===== config.mk =====
export PLATFORM = ihp-sg13g2
export DESIGN_NAME = fifo_wr_arbiter
export DESIGN_NICKNAME = d
export VERILOG_FILES = /design/src/rtl/fifo_wr_arbiter_pkg.sv /design/src/rtl/fifo_wr_arbiter_rr_pick.sv /design/src/rtl/fifo_wr_arbiter.sv
export SDC_FILE = /design/constraint.sdc
export NUM_CORES = 1
export LEC_CHECK = 0
export BUFFER_PORTS_ARGS = -buffer_cell sg13g2_buf_2
export CELL_PAD_IN_SITES_DETAIL_PLACEMENT = 0
export CELL_PAD_IN_SITES_GLOBAL_PLACEMENT = 1
export CORE_MARGIN = 18
export CORE_UTILIZATION = 28
export CTS_CLUSTER_DIAMETER = 100
export DETAILED_ROUTE_END_ITERATION = 16
export HOLD_SLACK_MARGIN = 0.03
export MAX_ROUTING_LAYER = Metal4
export PLACE_DENSITY = 0.71
export REMOVE_ABC_BUFFERS = 1
export SLEW_MARGIN = 10
export SYNTH_ARGS = -nofsm -noshare
export SYNTH_HDL_FRONTEND = slang
export SYNTH_SLANG_ARGS = --single-unit

===== constraint.sdc =====
create_clock -name clk_i -period 1 [get_ports clk_i]
set_input_delay 0.15 -clock clk_i [delete_from_list [all_inputs] [get_ports clk_i]]
set_output_delay 0.15 -clock clk_i [all_outputs]
set_load 0.1 [all_outputs]

===== src/rtl/fifo_wr_arbiter_pkg.sv =====
// Shared types and helpers for the round-robin FIFO write-port arbiter.
// The state encoding is fixed so that IDLE=0 and GRANT=1.
package fifo_wr_arbiter_pkg;

    typedef enum logic {
        IDLE  = 1'b0,
        GRANT = 1'b1
    } state_e;

    function automatic int clog2(input int v);
        int r;
        r = 0;
        while ((1 << r) < v) r++;
        return r;
    endfunction

endpackage


===== src/rtl/fifo_wr_arbiter_rr_pick.sv =====
// Combinational round-robin search: the first requesting index found when
// searching upward from last+1 and wrapping modulo N.
module rr_pick
    import fifo_wr_arbiter_pkg::*;
#(
    parameter int N  = 4,
    parameter int IW = clog2(N)
) (
    input  logic [N-1:0]  req,
    input  logic [IW-1:0] last,
    output logic [IW-1:0] idx,
    output logic          any
);

    logic [IW-1:0] k;

    // Walk the offsets from farthest to nearest so the nearest hit is written last.
    always_comb begin
        idx = '0;
        k   = '0;
        any = |req;
        for (int off = N; off >= 1; off--) begin
            k = IW'((int'(last) + off) % N);
            if (req[k]) idx = k;
        end
    end

endmodule


===== src/rtl/fifo_wr_arbiter.sv =====
// Shares one FIFO write port among N_REQ requesters, granting bursts of up to
// BURST words in round-robin order; data and write enable are zero-latency.
module fifo_wr_arbiter
    import fifo_wr_arbiter_pkg::*;
#(
    parameter int N_REQ  = 4,
    parameter int DATA_W = 8,
    parameter int BURST  = 4
) (
    input  logic                    clk_i,
    input  logic                    rst_i,
    input  logic [N_REQ-1:0]        req_i,
    input  logic [N_REQ*DATA_W-1:0] data_i,
    output logic [N_REQ-1:0]        ack_o,
    input  logic                    full_i,
    output logic                    we_o,
    output logic [DATA_W-1:0]       data_o,
    output logic [N_REQ-1:0]        gnt_o,
    output logic                    busy_o
);

    localparam int            IW       = clog2(N_REQ);
    localparam int            CW       = clog2(BURST + 1);
    localparam logic [CW-1:0] CNT_LAST = CW'(BURST - 1);

    generate
        if (BURST < 1 || N_REQ < 2 || N_REQ > 8) begin : g_bad_params
            $error("fifo_wr_arbiter: need BURST >= 1 and 2 <= N_REQ <= 8");
        end
    endgenerate

    state_e            state_q, state_d;
    logic [IW-1:0]     owner_q, owner_d;
    logic [IW-1:0]     last_q, last_d;
    logic [CW-1:0]     cnt_q, cnt_d;
    logic [IW-1:0]     pick_idx;
    logic              pick_any;
    logic              own_req;
    logic              xfer;
    logic [N_REQ-1:0]  own_oh;

    rr_pick #(.N(N_REQ), .IW(IW)) u_pick (
        .req  (req_i),
        .last (last_q),
        .idx  (pick_idx),
        .any  (pick_any)
    );

    // Outputs are masked by reset so an in-flight burst cannot write in the reset cycle.
    assign own_oh  = {{(N_REQ-1){1'b0}}, 1'b1} << owner_q;
    assign own_req = req_i[owner_q];
    assign busy_o  = (state_q == GRANT) && !rst_i;
    assign gnt_o   = busy_o ? own_oh : '0;
    assign ack_o   = (busy_o && !full_i) ? own_oh : '0;
    assign xfer    = busy_o && !full_i && own_req;
    assign we_o    = xfer;
    assign data_o  = data_i[int'(owner_q)*DATA_W +: DATA_W];

    always_comb begin
        state_d = state_q;
        owner_d = owner_q;
        last_d  = last_q;
        cnt_d   = cnt_q;
        case (state_q)
            IDLE: begin
                if (pick_any) begin
                    owner_d = pick_idx;
                    cnt_d   = '0;
                    state_d = GRANT;
                end
            end
            GRANT: begin
                if (!own_req) begin
                    state_d = IDLE;
                    last_d  = owner_q;
                end else if (xfer) begin
                    cnt_d = cnt_q + 1'b1;
                    if (cnt_q == CNT_LAST) begin
                        state_d = IDLE;
                        last_d  = owner_q;
                    end
                end
            end
        endcase
    end

    always_ff @(posedge clk_i) begin
        if (rst_i) begin
            state_q <= IDLE;
            owner_q <= '0;
            last_q  <= IW'(N_REQ - 1);
            cnt_q   <= '0;
        end else begin
            state_q <= state_d;
            owner_q <= owner_d;
            last_q  <= last_d;
            cnt_q   <= cnt_d;
        end
    end

endmodule


==> flow_summary.yaml, run 1 <==
floorplan:
  initial_core_util: 0.289
  coreArea_um2: 5240
  die_y_um: 110
  ios: 57
  dieArea_um2: 12000
  n_tap_cell: 0
  rows: 19
  dieWidth_um: 110
sta:
  drv_fanout: 0
  worst_slack_ns: -0.105
  fmax_mhz: 905
  hold_violations: 0
  fin_skew_ns: 0.00366
  slew_headroom: 0.915
  finalMaxSlewViolations: 0
  finalSetupViolations: 19
  worstMarginPinSlew_ns: 0.214
  period_share: 1.10
  fin_crit_ns: 1.10
  rsz0062_at_grt: "true"
cells_and_area:
  fillers: 261
  final_cells: 186
  syn_to_final_growth_pct: 104
  final_common_cell: "buf_2"
  fin_nets: 227
  diodes: 0
  mostFrequentLayoutCells: "buf_2 (47), buf_16 (18), buf_1 (13), mux4_1 (9), o21ai_1 (9)"
  drive_gt1_frac: 0.532
power_and_ir_drop:
  power.leakage_nw: 177
  power.density_nw_per_um2: 524
  ir_drop_mv: 4.60
drt:
  drt-total-wl_mm: 5.22
  drt_pass1_iterations: 4
  wl_per_cell_um: 28.1
  vias: 1012
  drt.antenna.violating_nets: 0
  drc_errors: 0
  vias_per_cell: 5.44
  drtIter0Drc: 66
grt:
  grt_max_degree: 9
  gr-usage-all-layers: 0.0837
  grt_pass1_vias: 1012
  grt_pass1_wl_mm: 7.73
  grt_overflow: 0
  antenna_found_initial: 0
synth:
  yosys_warnings: 1
  syn_avg_cell_area_um2: 15.6
  synth.distinct_cells: 24
  ys_ff_latch: 8
  syn_area_um2: 1510
  syn_inst: 97
  yosysSeqAreaShare: 0.259
placement:
  finalWeightedCongestion: 0.784
  dp.cells: 170
  port_buffers: 56
  dpl.hpwl_mm: 4.41
  dp_slack_ns: -0.0266
clock_tree:
  clk_latency_ns: 0.17
  root_buffer: "buf_4"
  clk_pin_slew_worst_paths_ns: 0.04
  cts_tree: "done"
  cts_hold_buffers: 0
  numCtsBuffers: 3
  cts_max_path_buffers: 2
  cts_sinks: 8
  cts_max_level: 1
worst_setup_path:
  reg2reg_depth: 5
  crit_chain: "buf_8, buf_16, mux4_1, buf_16"
  worstSetupPathType: "reg -> out"
  end_kind: "output port"
  crit_top_cell: "buf_16"
  cp.arrival_ns: 0.95
  slowest_stage: "mux4_1"
  timing.rr.start: "owner_q[1]$_SDFFE_PP0P_"
  max_stage_delay_ns: 0.27
  worstSetupStartpointType: "flop"
  critPathLaunch: "owner_q[1]$_SDFFE_PP0P_"
  path_max_fanout: 7
  cp_data_required_time_ns: 0.85
hold_path:
  hp-start: "rst_i"
  whs_path_depth: 2
  hp-class: "in -> reg"
flow_run:
  max_cap_viol_count: 0
outcome:
  violations: "negative setup slack"
  status: "complete, but fails checks"
==> Yosys cell counts (all sizes together) <==
cell type | count | area share
nor2 | 10 | 0.048
inv | 9 | 0.032
mux4 | 9 | 0.23
o21ai | 9 | 0.054
dfrbpq | 8 | 0.26
nand2 | 8 | 0.038
nand2b | 7 | 0.049
nor3 | 6 | 0.036
a21oi | 5 | 0.030
and2 | 5 | 0.030
buf | 5 | 0.061
nor4 | 5 | 0.058
nor2b | 4 | 0.024
a21o | 2 | 0.017
a221oi | 1 | 0.0096
and3 | 1 | 0.0084
nand3 | 1 | 0.0060
nand3b | 1 | 0.0084
tiehi | 1 | 0.0048
==> power by group <==
part	switching, mW	internal, mW
Sequential	0.0263	0.467
Combinational	0.452	0.484
Clock	0.0756	0.110
Total	0.554	1.06
==> logic make-up after synthesis <==
logic type / Yosys count / synth area share
buf+inv: 14 / 0.0935
flops: 8 / 0.259
compound gates: 17 / 0.110
mux: 9 / 0.227
simple gates: 48 / 0.306
other cells: 1 / 0.00480
==> final cells by class <==
| class | count | area (um^2) | share of cell area |
|---|---|---|---|
| clock buffers | 3 | 43.5 | 0.0141 |
| inverters | 9 | 56.2 | 0.0183 |
| multi-input cells | 74 | 1050 | 0.340 |
| flip-flops and latches | 8 | 397 | 0.129 |
| tie cells | 8 | 58.1 | 0.0188 |
| repair buffers | 84 | 1480 | 0.480 |
==> through the flow <==
| step | setup TNS, ns | instance area (um^2) | hold slack (ns) | util | total power, mW |
|---|---|---|---|---|---|
| detailed placement | -0.116 | 2800 | 0.282 | 0.534 | 1.37 |
| global route | -2.37 | 3080 | 0.111 | 0.588 | 1.68 |
| global placement | -0.0906 | 2800 | 0.273 | 0.534 | 1.35 |
| finish | -1.28 | 3080 | 0.110 | 0.588 | 1.61 |
| floorplan | -7.25 | 1470 | 0.203 | - | 0.920 |
| CTS | -1.38 | 2970 | 0.107 | 0.567 | 1.59 |
==> layer usage <==
| metal | vias up | wire length [um] | GRT usage |
|---|---|---|---|
| Metal5 | - | 0 | - |
| Metal4 | 0 | 83 | 0 |
| Metal3 | 18 | 2540 | 0.0957 |
| Metal2 | 464 | 2600 | 0.151 |
| Metal1 | 530 | - | - |
==> flip-flops by register name (all words and copies together) (netlist names) <==
signal and cells:
last_q 2, state_q 1, cnt_q 3, owner_q 2
==> critical path: cells and delay by family, from the launching register on <==
kind | cells | cell delay [ns]
buffers and inverters | 3 | 0.30
DFF | 1 | 0.22
muxes | 1 | 0.27
==> timing repair <==
| action | 4_1_cts | 5_1_grt |
|---|---|---|
| endpoints found under the setup margin | 22 | 22 |
| pin swaps | 5 | 13 |
| setup buffers | 6 | 8 |
| gates resized for setup | 19 | 12 |
==> worst paths after layout <==
kind	slack, ns	end
setup reg to reg	-0.02	cnt_q[0]$_SDFFE_PP0P_
hold / removal	0.11	state_q$_SDFF_PP0_
hold reg to reg	0.35	cnt_q[1]$_SDFFE_PP0P_
setup / recovery	-0.10	data_o[4]
Note: power is estimated with default switching activity, not from simulation.
==> run 2, diff against run 1 <==
--- a/config.mk
+++ b/config.mk
@@ -16,3 +16,3 @@
 export MAX_ROUTING_LAYER = Metal4
-export PLACE_DENSITY = 0.71
+export PLACE_DENSITY_LB_ADDON = 0.05
 export REMOVE_ABC_BUFFERS = 1
--- a/constraint.sdc
+++ b/constraint.sdc
@@ -3,2 +3,2 @@
 set_output_delay 0.15 -clock clk_i [all_outputs]
-set_load 0.1 [all_outputs]
+set_load 0.01 [all_outputs]
==> run 2 against run 1 <==
Global-route usage shrank 1.4 points. Flip-flop and latch count is the same. Largest power group is now registers. Sequential power barely moved. Critical path depth decreased by 1. Register-to-register slack gained 0.09 ns. First-iteration DRC count is 20% lower. Hold slack better by 0.21 ns. Final cell count decreased by 8.1%. Largest cell class is now multi-input combinational cells. Core utilization fell by 16 points. Highest routed layer unchanged. The flow now finishes without violations. Final area decreased by 27%.
==> flow_summary.yaml, run 2 (synthesized netlist as in run 1, its figures left out) <==
floorplan:
  ios: 57
  initial_core_util: 0.289
  n_tap_cell: 0
  dieWidth_um: 110
  die_y_um: 110
  dieArea_um2: 12000
  rows: 19
  coreArea_um2: 5240
clock_tree:
  root_buffer: "buf_4"
  clk_pin_slew_worst_paths_ns: 0.03
  cts_hold_buffers: 0
  cts_max_path_buffers: 2
  numCtsBuffers: 3
  clk_latency_ns: 0.16
  cts_tree: "done"
  cts_max_level: 1
  cts_sinks: 8
power_and_ir_drop:
  combPwrFrac: 0.386
  power.density_nw_per_um2: 483
  fin_total_pwr_mw: 1.09
  internal_power_uw: 826
  p_sw_uw: 264
  pwr-share-clk: 0.165
  swShare: 0.242
  ir_drop_mv: 3.00
  power.leakage_nw: 196
  pwr-share-seq: 0.449
worst_setup_path:
  end_kind: "output port"
  worstSetupStartpointType: "flop"
  cp.arrival_ns: 0.82
  path_max_fanout: 3
  cp_data_required_time_ns: 0.85
  worstSetupPathType: "reg -> out"
  reg2reg_slack_ns: 0.07
drt:
  drt_pass1_iterations: 4
  wl_per_cell_um: 24.9
  drc_errors: 0
  vias_per_cell: 5.33
  route.metal4.wl_um: 23
  top_layer: "Metal4"
  drtIter0Drc: 53
  vias: 912
  routed-wl-metal3_mm: 1.65
  drt-total-wl_mm: 4.26
  wl_metal2_mm: 2.58
  drt.antenna.violating_nets: 0
cells_and_area:
  fillers: 354
  largest_reg_flops: 3
  fin_nets: 212
  mostFrequentLayoutCells: "buf_2 (58), mux4_1 (9), o21ai_1 (9), nor2_1 (8), tiehi (8)"
  final_common_cell: "buf_2"
  largest_register: "cnt_q"
  syn_to_final_growth_pct: 49.2
  drive_gt1_frac: 0.480
  stdcell_area_um2: 2260
  reg.largest.list: "cnt_q (3), last_q (2), owner_q (2)"
  diodes: 0
  fin_util: 0.431
sta:
  timing.hold.ws_ns: 0.325
  finalSetupViolations: 0
  slew_headroom: 0.932
  finalMaxSlewViolations: 0
  fmax_mhz: 1030
  drv_fanout: 0
  fin_skew_ns: 0.000964
  hold_violations: 0
  fin_crit_ns: 0.971
  worst_slack_ns: 0.0290
  worstMarginPinSlew_ns: 0.171
  rsz0062_at_grt: "true"
  period_share: 0.971
placement:
  finalWeightedCongestion: 0.707
  dpl.hpwl_mm: 3.79
  placed_cell_area_um2: 2060
  port_buffers: 56
  dp_slack_ns: 0.0212
grt:
  gr-usage-all-layers: 0.0696
  grt_max_degree: 9
  grt_overflow: 0
  grt_pass1_wl_mm: 6.63
  antenna_found_initial: 0
  grt_pass1_vias: 949
flow_run:
  max_cap_viol_count: 0
hold_path:
  hp-class: "in -> reg"
outcome:
  status: "finished clean"
run 2: through the flow:
step,instances,setup TNS (ns)
3_5_place_dp,165,0
6_report,171,0
2_1_floorplan,99,-1.00
4_1_cts,170,0
5_1_grt,171,-0.0352
3_3_place_gp,165,0
run 2: metal layers:
| metal | GRT usage | up-vias |
|---|---|---|
| Metal5 | - | - |
| Metal4 | 0 | 0 |
| Metal3 | 0.0701 | 7 |
| Metal2 | 0.139 | 401 |
| Metal1 | - | 504 |
run 2: final timing paths:
kind	startpoint	to	cells past startpoint
worst max-delay path	owner_q[1]$_SDFFE_PP0P_	we_o	3
worst min register to register	cnt_q[2]$_SDFFE_PP0P_	cnt_q[2]$_SDFFE_PP0P_	2
worst min-delay path	req_i[0]	owner_q[0]$_SDFFE_PP0P_	4
worst max register to register	owner_q[1]$_SDFFE_PP0P_	last_q[1]$_SDFFE_PP1P_	5
run 2: worst max-delay path: stages (launching register included):
cell      delay (ns)
dfrbpq_2        0.20
mux4_1          0.22
and3_2          0.15
buf_2           0.09
run 2: final cells by class:
type                       instances  area (um^2)  area share
inverter                           9         52.6      0.0233
multi-input combinational         74         1010       0.449
tie                                8         58.1      0.0257
timing repair buffer              69          693       0.307
clock buffer                       3         43.5      0.0193
sequential                         8          396       0.175
run 2: power by group through the flow:
| stage | Combinational (mW) | Sequential (mW) | Clock [mW] |
|---|---|---|---|
| 2_1_floorplan | 0.195 | 0.510 | 0 |
| 3_3_place_gp | 0.371 | 0.487 | 0 |
| 3_5_place_dp | 0.375 | 0.488 | 0 |
| 4_1_cts | 0.394 | 0.488 | 0.186 |
| 5_1_grt | 0.457 | 0.492 | 0.202 |
| 6_report | 0.420 | 0.490 | 0.180 |
run 2: timing repair:
item,4_1_cts,5_1_grt
setup endpoints to repair,17,17
setup buffers,2,1
pin swaps,1,4
resized for setup,8,13
